File: config.mk
export PLATFORM = asap7
export DESIGN_NAME = pipe_stage_reg
export DESIGN_NICKNAME = d
export VERILOG_FILES = /design/src/rtl/pipe_pkg.sv /design/src/rtl/sat_counter.sv /design/src/rtl/pipe_stage_reg.sv
export SDC_FILE = /design/constraint.sdc
export NUM_CORES = 1
export LEC_CHECK = 0
export BUFFER_PORTS_ARGS = -buffer_cell BUFx2_ASAP7_75t_R
export CAP_MARGIN = 15
export CORE_ASPECT_RATIO = 1.5
export CORE_MARGIN = 1
export CORE_UTILIZATION = 53
export CORNER = TC
export CTS_BUF_LIST = BUFx4_ASAP7_75t_R
export CTS_CLUSTER_DIAMETER = 25
export DETAILED_ROUTE_END_ITERATION = 6
export PLACE_DENSITY_LB_ADDON = 0.05
export SLEW_MARGIN = 20
export SYNTH_ARGS = -nofsm -noshare
export SYNTH_HDL_FRONTEND = slang
export SYNTH_HIERARCHICAL = 1
export SYNTH_MINIMUM_KEEP_SIZE = 0
export SYNTH_SLANG_ARGS = --single-unit
File: constraint.sdc
# times in ps, capacitances in fF
create_clock -name Clk -period 830 [get_ports Clk]
set_clock_uncertainty 15 [all_clocks]
set_input_delay 166 -clock Clk [delete_from_list [all_inputs] [get_ports Clk]]
set_output_delay 166 -clock Clk [all_outputs]
set_load 0.5 [all_outputs]
File: src/rtl/pipe_pkg.sv
// Shared pipeline definitions: control-bit layout, default widths, per-stage
// channel counts and the per-edge stage operation decode.
package pipe_pkg;

  localparam int PIPE_CTRL_W = 11;
  localparam int PIPE_DATA_W = 32;
  localparam int PIPE_CNT_W  = 16;

  // Control-word bit positions shared by all stage instances.
  localparam int CTRL_REGWRITE    = 0;
  localparam int CTRL_MEMWRITE    = 1;
  localparam int CTRL_MEMREAD     = 2;
  localparam int CTRL_MEMTOREG_LO = 3;
  localparam int CTRL_MEMTOREG_HI = 4;
  localparam int CTRL_ALUSRC      = 5;
  localparam int CTRL_ALUOP_LO    = 6;
  localparam int CTRL_ALUOP_HI    = 8;
  localparam int CTRL_BRANCH      = 9;
  localparam int CTRL_JUMP        = 10;

  localparam int IFID_NUM_DATA  = 2;
  localparam int IDEX_NUM_DATA  = 5;
  localparam int EXMEM_NUM_DATA = 6;
  localparam int MEMWB_NUM_DATA = 4;

  typedef enum logic [1:0] {
    OP_LOAD  = 2'd0,
    OP_HOLD  = 2'd1,
    OP_FLUSH = 2'd2
  } stage_op_e;

  // Flush outranks Stall, which outranks a normal load.
  function automatic stage_op_e decode_op(input logic flush, input logic stall);
    if (flush)      return OP_FLUSH;
    else if (stall) return OP_HOLD;
    else            return OP_LOAD;
  endfunction

endpackage

File: src/rtl/sat_counter.sv
// Saturating event counter with synchronous clear that wins over increment.
module sat_counter #(
  parameter int W = 16
) (
  input  logic         Clk,
  input  logic         Reset,
  input  logic         clr,
  input  logic         inc,
  output logic [W-1:0] count
);

  logic [W-1:0] count_q;
  logic [W-1:0] count_d;

  // NOTE: every always_comb output gets a default first so no latch is inferred.
  always_comb begin
    count_d = count_q;
    if (clr) begin
      count_d = '0;
    end else if (inc && (count_q != '1)) begin
      count_d = count_q + W'(1);
    end
  end

  // NOTE: sequential state uses non-blocking assignments only.
  always_ff @(posedge Clk or posedge Reset) begin
    if (Reset) count_q <= '0;
    else       count_q <= count_d;
  end

  assign count = count_q;

endmodule

File: src/rtl/pipe_stage_reg.sv
// Configurable pipeline stage register with stall/flush support and
// saturating stall, flush and bubble event counters.
module pipe_stage_reg
  import pipe_pkg::*;
#(
  parameter int CTRL_W   = PIPE_CTRL_W,
  parameter int DATA_W   = PIPE_DATA_W,
  parameter int NUM_DATA = 6,
  parameter int CNT_W    = PIPE_CNT_W
) (
  input  logic                       Clk,
  input  logic                       Reset,
  input  logic                       inValid,
  input  logic [CTRL_W-1:0]          inCtrl,
  input  logic [NUM_DATA*DATA_W-1:0] inData,
  input  logic                       Stall,
  input  logic                       Flush,
  input  logic                       CntClear,
  output logic                       outValid,
  output logic [CTRL_W-1:0]          outCtrl,
  output logic [NUM_DATA*DATA_W-1:0] outData,
  output logic [CNT_W-1:0]           stallCount,
  output logic [CNT_W-1:0]           flushCount,
  output logic [CNT_W-1:0]           bubbleCount
);

  stage_op_e         op;
  logic              valid_q, valid_d;
  logic [CTRL_W-1:0] ctrl_q,  ctrl_d;

  always_comb begin
    op      = decode_op(Flush, Stall);
    valid_d = valid_q;
    ctrl_d  = ctrl_q;
    unique case (op)
      OP_FLUSH: begin
        valid_d = 1'b0;
        ctrl_d  = '0;
      end
      OP_LOAD: begin
        valid_d = inValid;
        // A bubble carries an all-zero control word so it never writes state.
        ctrl_d  = inValid ? inCtrl : '0;
      end
      default: ;
    endcase
  end

  always_ff @(posedge Clk or posedge Reset) begin
    if (Reset) begin
      valid_q <= 1'b0;
      ctrl_q  <= '0;
    end else begin
      valid_q <= valid_d;
      ctrl_q  <= ctrl_d;
    end
  end

  for (genvar k = 0; k < NUM_DATA; k++) begin : g_chan
    logic [DATA_W-1:0] data_q;

    // NOTE: data registers are reset too, so a fresh stage reads as all zero.
    always_ff @(posedge Clk or posedge Reset) begin
      if (Reset)              data_q <= '0;
      else if (op == OP_LOAD) data_q <= inData[k*DATA_W +: DATA_W];
    end

    assign outData[k*DATA_W +: DATA_W] = data_q;
  end

  logic inc_stall, inc_flush, inc_bubble;

  assign inc_stall  = (op == OP_HOLD);
  assign inc_flush  = Flush & valid_q;
  assign inc_bubble = ~valid_d;

  sat_counter #(.W(CNT_W)) u_stall_cnt (
    .Clk   (Clk),
    .Reset (Reset),
    .clr   (CntClear),
    .inc   (inc_stall),
    .count (stallCount)
  );

  sat_counter #(.W(CNT_W)) u_flush_cnt (
    .Clk   (Clk),
    .Reset (Reset),
    .clr   (CntClear),
    .inc   (inc_flush),
    .count (flushCount)
  );

  sat_counter #(.W(CNT_W)) u_bubble_cnt (
    .Clk   (Clk),
    .Reset (Reset),
    .clr   (CntClear),
    .inc   (inc_bubble),
    .count (bubbleCount)
  );

  assign outValid = valid_q;
  assign outCtrl  = ctrl_q;

endmodule

# After elaboration in Yosys (flattened, before gate mapping)
# Cells that the tools add are included.
# classes
n_addsub,3
mul,0
div,0
order_cmp,0
eq_ne,5
n_shift,0
muxes,11
bitwise,2
reduce_logical,8
# ops
op,count
$mux W16,6
$add A16 B1 Y16 const B,3
$ne A16 B16 Y1 const B,3
$pmux W11 S2,1
$mux W11,1
$reduce_bool A2 Y1,4
$logic_and A1 B1 Y1,3
$eq A2 B1 Y1 const B,1
$eq A2 B2 Y1 const B,1
$logic_not A2 Y1,1
$mux W2,1
$pmux W1 S2,1
$and A1 B1 Y1,1
$mux W1,1
$not A1 Y1,1
# totals
register_bits,252
latch_bits,0
mem_bits_rw,0
romBits,0
input_bits,209
out_inout_bits,252
wordCells,40
n_memories,0

# Logic depth before layout (Yosys ltp)
# Gate-level depths: netlist (run 1).
# logic_depth
ltp_word,8
mapped_depth,11
ltp_nobuf,8

# Modules after synthesis
# The synthesis (run 1) kept the hierarchy.
# by_module_without_submodules
module,instances,cells_each,area_per_inst_um2,seq_area_each_um2
pipe_stage_reg,1,894,134.107,77.332
sat_counter,3,93,12.758,6.065

# Worst setup path before layout (run 1)
# No wires, ideal clock.
# synth_timing
kind,input-to-reg
start,in Stall
end,"reg u_bubble_cnt.count_q[11], in the netlist u_bubble_cnt/count[11]"
setup_ps,19.9
arrival_time_ps,406.2
required_ps,795.1
path_slack_ps,388.9
cell_stages,11
n_path_buf,3
cell_sequence,BUFx6f -> BUFx2 -> INVx1 -> NAND2x1 -> AO21x1 -> INVx1 -> OR3x1 -> AO21x1 -> BUFx3 -> OAI21x1 -> AND3x2
# synth_via
elab_chain_cells,7
word_cells_on_any_way,8
cone_classes,eq/ne: 1; mux: 3; bitwise: 1; reduce/logical: 3
# synth_rtl
element,line,text
start: declaration,pipe_stage_reg.sv:16,"input logic Stall,"
$mux W1 (*),pipe_pkg.sv:35,else if (stall) return OP_HOLD;
$mux W2 (*),pipe_pkg.sv:34,if (flush) return OP_FLUSH;
$eq A2 B2 Y1 or $logic_not A2 Y1 (tied branches),pipe_stage_reg.sv:35,unique case (op)
$pmux W1 S2 (*),pipe_stage_reg.sv:35,
$not A1 Y1 (*),pipe_stage_reg.sv:75,assign inc_bubble = ~valid_d;
via inc_bubble,pipe_stage_reg.sv:71,"logic inc_stall, inc_flush, inc_bubble;"
$logic_and A1 B1 Y1 (*),sat_counter.sv:20,end else if (inc && (count_q != '1)) begin
$reduce_bool A2 Y1 (no line) (*),-,
end signal: assignment,sat_counter.sv:28,else count_q <= count_d;
end: declaration,sat_counter.sv:12,logic [W-1:0] count_q;
# The timed path passes the listed nets; every way through them passes the cells marked *.
# A chain may end at the register's enable or synchronous reset.

# Final worst setup path (run 1)
# layout_timing
start,in Flush
end,"reg u_stall_cnt.count_q[11], in the netlist u_stall_cnt/count[11]"
# layout_via
elab_chain_cells,4
# layout_rtl
element,line,text
start: declaration,pipe_stage_reg.sv:17,"input logic Flush,"
$mux W2,pipe_pkg.sv:34,
$eq A2 B1 Y1,pipe_stage_reg.sv:73,assign inc_stall = (op == OP_HOLD);
via inc_stall,pipe_stage_reg.sv:71,
$logic_and A1 B1 Y1,sat_counter.sv:20,
$reduce_bool A2 Y1 (no line),-,
end signal: assignment,sat_counter.sv:28,
end: declaration,sat_counter.sv:12,
# The timed path passes the listed nets, and every way through them passes these cells.

==> results of run 1 <==
## worst max-delay path: stages
cell	delay [ps]
BUFx4	53
INVx1	90
AND2x2	43
INVx1	20
OR3x1	31
AO21x1	45
OAI21x1	21
AND3x2	29
## state kept, by name (all words and copies together), names as in the netlist
register            cells
u_bubble_cnt/count     16
outCtrl                11
u_stall_cnt/count      16
u_flush_cnt/count      16
g_chan.data_q         192
outValid                1
## Yosys cell counts, types with 3 or more instances
cell type    instances  area, um^2
AND2x2              22        1.92
AND3x1              12        1.05
AND3x2               3       0.306
AND4x1               3       0.306
AO21x1              22        1.92
AO32x1              11        1.28
AOI211x1             3       0.525
AOI21x1              4       0.467
BUFx12f              9        2.36
BUFx2               17        1.24
BUFx3               33        2.89
BUFx6f              16        2.33
DFFASRHQNx1        252        95.5
INVx1              267        11.7
NAND2x1              8       0.700
NOR2x1               3       0.262
NOR3x1               3       0.481
OA211x2             18        2.10
OA21x2             198        20.2
OAI21x1             18        2.10
OR2x2               12        1.05
OR3x1              216        18.9
OR4x1                6       0.612
OR5x1                3       0.350
TIEHIx1              4       0.175
XNOR2x1              3       0.525
XNOR2x2              6       0.962
## final cells by class
type	count	area, um^2	share of cell area, %
Clock buffer	58	5.92	2.69
Clock inverter	5	0.292	0.133
Inverter	267	11.7	5.33
Multi-Input combinational cell	575	56.2	25.6
Sequential cell	252	95.5	43.5
Tap cell	162	4.72	2.15
Tie cell	252	11.0	5.01
Timing Repair Buffer	467	34.4	15.7
## path summary, 6_finish.rpt
check / slack (ps) / start / to
max: 349 / Flush / u_stall_cnt/count[11]
min: 49 / u_stall_cnt/count[15] / u_stall_cnt/count[14]
max reg2reg: 517 / u_stall_cnt/count[0] / u_stall_cnt/count[11]
min reg2reg: 49 / u_stall_cnt/count[15] / u_stall_cnt/count[14]
max in group asynchronous: 487 / Reset / g_chan[3].data_q[8]
min in group asynchronous: 92 / Reset / outCtrl[8]
## through the flow
step                      area (um^2)  total power, W  setup WS [ps]  cells
after CTS                         220        0.000772            376   2038
after detailed placement          214        0.000528            277   1975
after floorplan                   183        0.000464           89.6   1421
after global routing              220        0.000796            350   2038
after global placement            214        0.000527            282   1975
final                             220        0.000768            349   2038
## metal layers
metal  up-vias  global-route usage (%)
M1        4877                       -
M2        7179                    26.2
M3        1131                    23.6
M4         319                    7.91
M5           4                    6.73
M6           0                       0
M7           -                       0
## power breakdown
part           switching, W  internal, W  total, W
sequential        0.0000119     0.000333  0.000344
combinational     0.0000848    0.0000919  0.000177
clock              0.000122     0.000125  0.000247
## logic make-up (layout without fill, tap and decap cells)
| group | after synthesis | after routing | share of synthesized area, % |
|---|---|---|---|
| AND/OR/NAND/NOR | 292 | 292 | 15.1 |
| AO/OA/AOI/OAI | 274 | 274 | 16.6 |
| buffers and inverters | 342 | 797 | 11.9 |
| XOR/XNOR | 9 | 9 | 0.863 |
| other | 4 | 252 | 0.101 |
| flip-flops | 252 | 252 | 55.4 |
==> impl_metrics.tcl, run 1 <==
set metrics [dict create \
    hold_class "reg -> reg" \
    slew-limit-headroom_pct 19.8 \
    period_needed_ps 481 \
    cts_tree "built" \
    drv_cap 0 \
    worstSetupPathType "in -> reg" \
    area_growth_syn_to_layout_pct 27.5 \
    grt_usage_pct 12.9 \
    die_h_um 24.1 \
    numCtsBuffers 41 \
    arrival_ps 538 \
    hpwlAfterDp_um 3230 \
    yosysWarnings 35 \
    fill_cells 1847 \
    syn_area_um2 172 \
    ys_types 28 \
    clk_pin_slew_worst_paths_ps 18 \
    dr.max_layer_used "M6" \
    powerDensity_nw_per_um2 3500 \
    post_drt_wl_per_cell_um 2.16 \
    status "completed" \
    fin_util_pct 68.4 \
    wl_m2_um 1380 \
    dr_total_vias 13510 \
    vias_per_cell 6.63 \
    min_path_cells 1 \
    port_buffers 460 \
    wl_um 4410 \
    dieArea_um2 403 \
    worstMarginPinSlew_ps 257 \
    grt_pass1_wl_um 6680 \
    rr_worst_depth 5 \
    first_iter_violations 348 \
    fp.dieW_um 16.7 \
    clock-sinks 252 \
    peakVddDrop_uv 1530 \
    routed-wl-m3_um 1980 \
    antenna_left 0 \
    syn_inst 1173 \
    fmax_mhz 2080 \
    start_kind "primary input" \
    grt_max_degree 118 \
    io_pins 461 \
    drive_gt1_share_pct 42.2 \
    grt_overflow_total 0 \
    dr.pass1.iters 5 \
    wl_m4_um 679 \
    finalHoldViolations 0 \
    cp-end-kind "register" \
    cts_resized 0 \
    final_common_cell "BUFx2" \
    root_buffer "BUFx4" \
    min_period_over_period_pct 57.9 \
    seq_area_frac_synth_pct 55.4 \
    finalSetupTns_ps 0 \
    synth_ff_type "DFFASRHQNx1" \
    final_cell_mix "458 x BUFx2, 266 x INVx1, 252 x DFFASRHQNx1, 252 x TIEHIx1, 216 x OR3x1" \
    cts_setup_buffers 0 \
    holdWs_ps 48.8 \
    start_util_pct 53.7 \
    syn_avg_cell_area_um2 0.147 \
    routabilityCongestion 0.569 \
    slew_viol_final 0 \
    setup_viol 0 \
    first_global_vias 12472 \
    cts_buffer_depth 3 \
    rows 81 \
    cp.required_ps 888 \
    num-nets-final 2065 \
    hold_buffers 0 \
    htreeDepth 2 \
    drc 0 \
    ys_seq_elements 252 \
    async_reset_ff_share_pct 100 \
    critPathMaxFanout 74 \
    p_leak_nw 151 \
    core_area_um2 321 \
    rsz0062_at_grt "no" \
    antenna_cells 0 \
    clock_latency_ps 94 \
]
(Power assumes the default switching activity.)
==> inputs of run 2 (changes only) <==
- ABC_AREA: not set -> 1
- CORE_UTILIZATION: 53 -> 54
- clock period: 830 -> 480 ps (I/O delays scaled with it)
==> impl_metrics.tcl, run 2 <==
set metrics [dict create \
    cp-end-kind "register" \
    dieArea_um2 434 \
    largest_reg_flops 192 \
    grt_overflow_total 0 \
    numCtsBuffers 42 \
    status "completed" \
    place_area_um2 235 \
    clockPowerShare_pct 32.1 \
    cts_buffer_depth 3 \
    ys_types 26 \
    combPwrFrac_pct 23.9 \
    peakVddDrop_uv 2380 \
    layout_setup_ws_ps 131 \
    drc 0 \
    p_leak_nw 166 \
    syn_inst 1317 \
    cts_tree "built" \
    reg2reg_to "u_flush_cnt/count[0]" \
    hold_end "g_chan[2].data_q[5]" \
    arrival_ps 410 \
    num-nets-final 2418 \
    worstMarginPinSlew_ps 233 \
    min_path_cells 3 \
    worstSetupPathType "reg -> reg" \
    period_needed_ps 349 \
    min_period_over_period_pct 72.7 \
    rsz0062_at_grt "no" \
    slew-limit-headroom_pct 27.2 \
    syn_avg_cell_area_um2 0.145 \
    clock_latency_ps 97 \
    syn_area_um2 191 \
    rows 84 \
    first_global_vias 13101 \
    critPathMaxFanout 8 \
    r2r_setup_slack_ps 131 \
    htreeDepth 2 \
    synth_commonest_cells "287 x INVx1, 270 x NAND2x1, 252 x DFFASRHQNx1, 215 x OAI21x1, 74 x NOR2x1" \
    port_buffers 460 \
    clk_pin_slew_worst_paths_ps 19 \
    antenna_cells 0 \
    slew_viol_final 0 \
    grt_usage_pct 12.3 \
    io_pins 461 \
    clock-sinks 252 \
    final_cell_mix "639 x BUFx2, 286 x INVx1, 270 x NAND2x1" \
    fill_cells 1829 \
    area.sequential_um2 95.5 \
    start_kind "register" \
    finalHoldViolations 0 \
    yosysWarnings 35 \
    routabilityCongestion 0.589 \
    drive_gt1_share_pct 34.5 \
    cp.required_ps 541 \
    design_area_um2 255 \
    post_drt_wl_per_cell_um 1.92 \
    hold_class "in -> reg" \
    finalSetupTns_ps 0 \
    final_common_cell "BUFx2" \
    rr_worst_depth 7 \
    grt_max_degree 115 \
    die_h_um 25.0 \
    ys_seq_elements 252 \
    dr_total_vias 14620 \
    synth.area.top_cells "DFFASRHQNx1 50%, OAI21x1 13%, NAND2x1 12%, INVx1 6.6%, NOR2x1 3.4%" \
    synth_top_cell_by_area "DFFASRHQNx1" \
    p_int_w 0.000947 \
    post-place-ws_ps 104 \
    seq_area_frac_synth_pct 50.1 \
    powerDensity_nw_per_um2 5560 \
    async_reset_ff_share_pct 100 \
    drv_cap 0 \
    dr.pass1.iters 4 \
    first_iter_violations 197 \
    cts_setup_buffers 0 \
    fp.dieW_um 17.3 \
    wl_um 4620 \
    min-delay-start "inData[69]" \
    antenna_left 0 \
    multiInputGateArea_um2 74.9 \
    area_growth_syn_to_layout_pct 33.6 \
    root_buffer "BUFx4" \
    p_sw_w 0.000468 \
    vias_per_cell 6.08 \
    synth_top_area_share_pct 50.1 \
    synth_ff_type "DFFASRHQNx1" \
    seqPwrFrac_pct 44.0 \
    max_flop_register "g_chan.data_q" \
    core_area_um2 347 \
    grt_pass1_wl_um 6810 \
    hpwlAfterDp_um 3500 \
    start_util_pct 55.0 \
    synth_most_common_cell "INVx1" \
    setup_viol 0 \
    fmax_mhz 2870 \
    r2r-start "u_flush_cnt/count[1]" \
    swShare_pct 33.1 \
]
==> run 2: cell types whose count changed in the layout (fill, tap and decap cells not counted), sizes merged, moves of 83 or more <==
cell | previous run | this run
BUF | 525 | 718
NAND2 | 8 | 273
NOR2 | 4 | 87
OA21 | 198 | 6
OAI21 | 18 | 215
OR3 | 216 | 6
==> run 2: worst max path at each step <==
stage	start	to	slack (ps)	cells after the start
CTS	u_bubble_cnt/count[14]	bubbleCount[14]	131	2
floorplan	Stall	u_bubble_cnt/count[14]	97	9
global route	u_bubble_cnt/count[14]	bubbleCount[14]	125	2
finish	u_flush_cnt/count[1]	u_flush_cnt/count[0]	131	7
global placement	Flush	u_flush_cnt/count[0]	106	8
detailed placement	Flush	u_flush_cnt/count[0]	104	8
==> run 2: cell families (layout without fill, tap and decap cells) <==
kind of cell | after synthesis | after routing | synth area share (%)
flip-flops | 252 | 252 | 50.1
XOR/XNOR | 9 | 9 | 0.757
AND/OR/NAND/NOR | 416 | 416 | 20.9
buffers and inverters | 348 | 1018 | 10.5
AO/OA/AOI/OAI | 288 | 288 | 17.6
other | 4 | 252 | 0.0918
==> run 2: power by group through the flow <==
stage / Clock, W / Sequential [W] / Combinational, W
after floorplan: 0 / 0.000626 / 0.000184
after global routing: 0.000479 / 0.000627 / 0.000359
after CTS: 0.000458 / 0.000622 / 0.000317
after detailed placement: 0 / 0.000633 / 0.000312
after global placement: 0 / 0.000633 / 0.000309
final: 0.000454 / 0.000623 / 0.000339
==> run 2: what timing repair did <==
item	CTS	global route
endpoints found under the hold margin	30	150
resized for setup	0	0
hold buffers	30	150
==> run 2: worst max-delay path: stages, from the launching register on <==
cell         delay (ps)
DFFASRHQNx1          76
NOR2x2               25
NAND2x2              27
NOR2x2               30
AOI21x1              62
BUFx3                48
XOR2x2               33
NOR2x1               10
==> run 2: final cells by class <==
cell class                 count  area share (%)
multi-input combinational    713            29.4
clock inverter                10           0.246
clock buffer                  60            2.40
sequential                   252            37.5
tie                          252            4.33
timing repair buffer         658            19.1
tap                          168            1.92
inverter                     290            5.04
==> run 2: metal layers <==
| layer | routed length, um | up-vias | GRT usage, % | share of wire, % |
|---|---|---|---|---|
| M1 | - | 5500 | - | - |
| M3 | 2200 | 1118 | 22.6 | 48 |
| M7 | 0 | - | 0 | 0 |
| M4 | 777 | 238 | 8.41 | 17 |
| M5 | 233 | 0 | 5.01 | 5.0 |
| M6 | 0 | 0 | 0 | 0 |
| M2 | 1410 | 7764 | 25.2 | 31 |
==> run 2: through the flow <==
stage | util, % | instances | hold slack, ps | power, W
after floorplan | - | 1565 | 39.8 | 0.000811
after global placement | 67.8 | 2153 | 41.3 | 0.000941
after detailed placement | 67.8 | 2153 | 41.4 | 0.000945
after CTS | 70.3 | 2253 | 0.00232 | 0.00140
after global routing | 73.5 | 2403 | -0.181 | 0.00147
final | 73.5 | 2403 | 5.47 | 0.00142
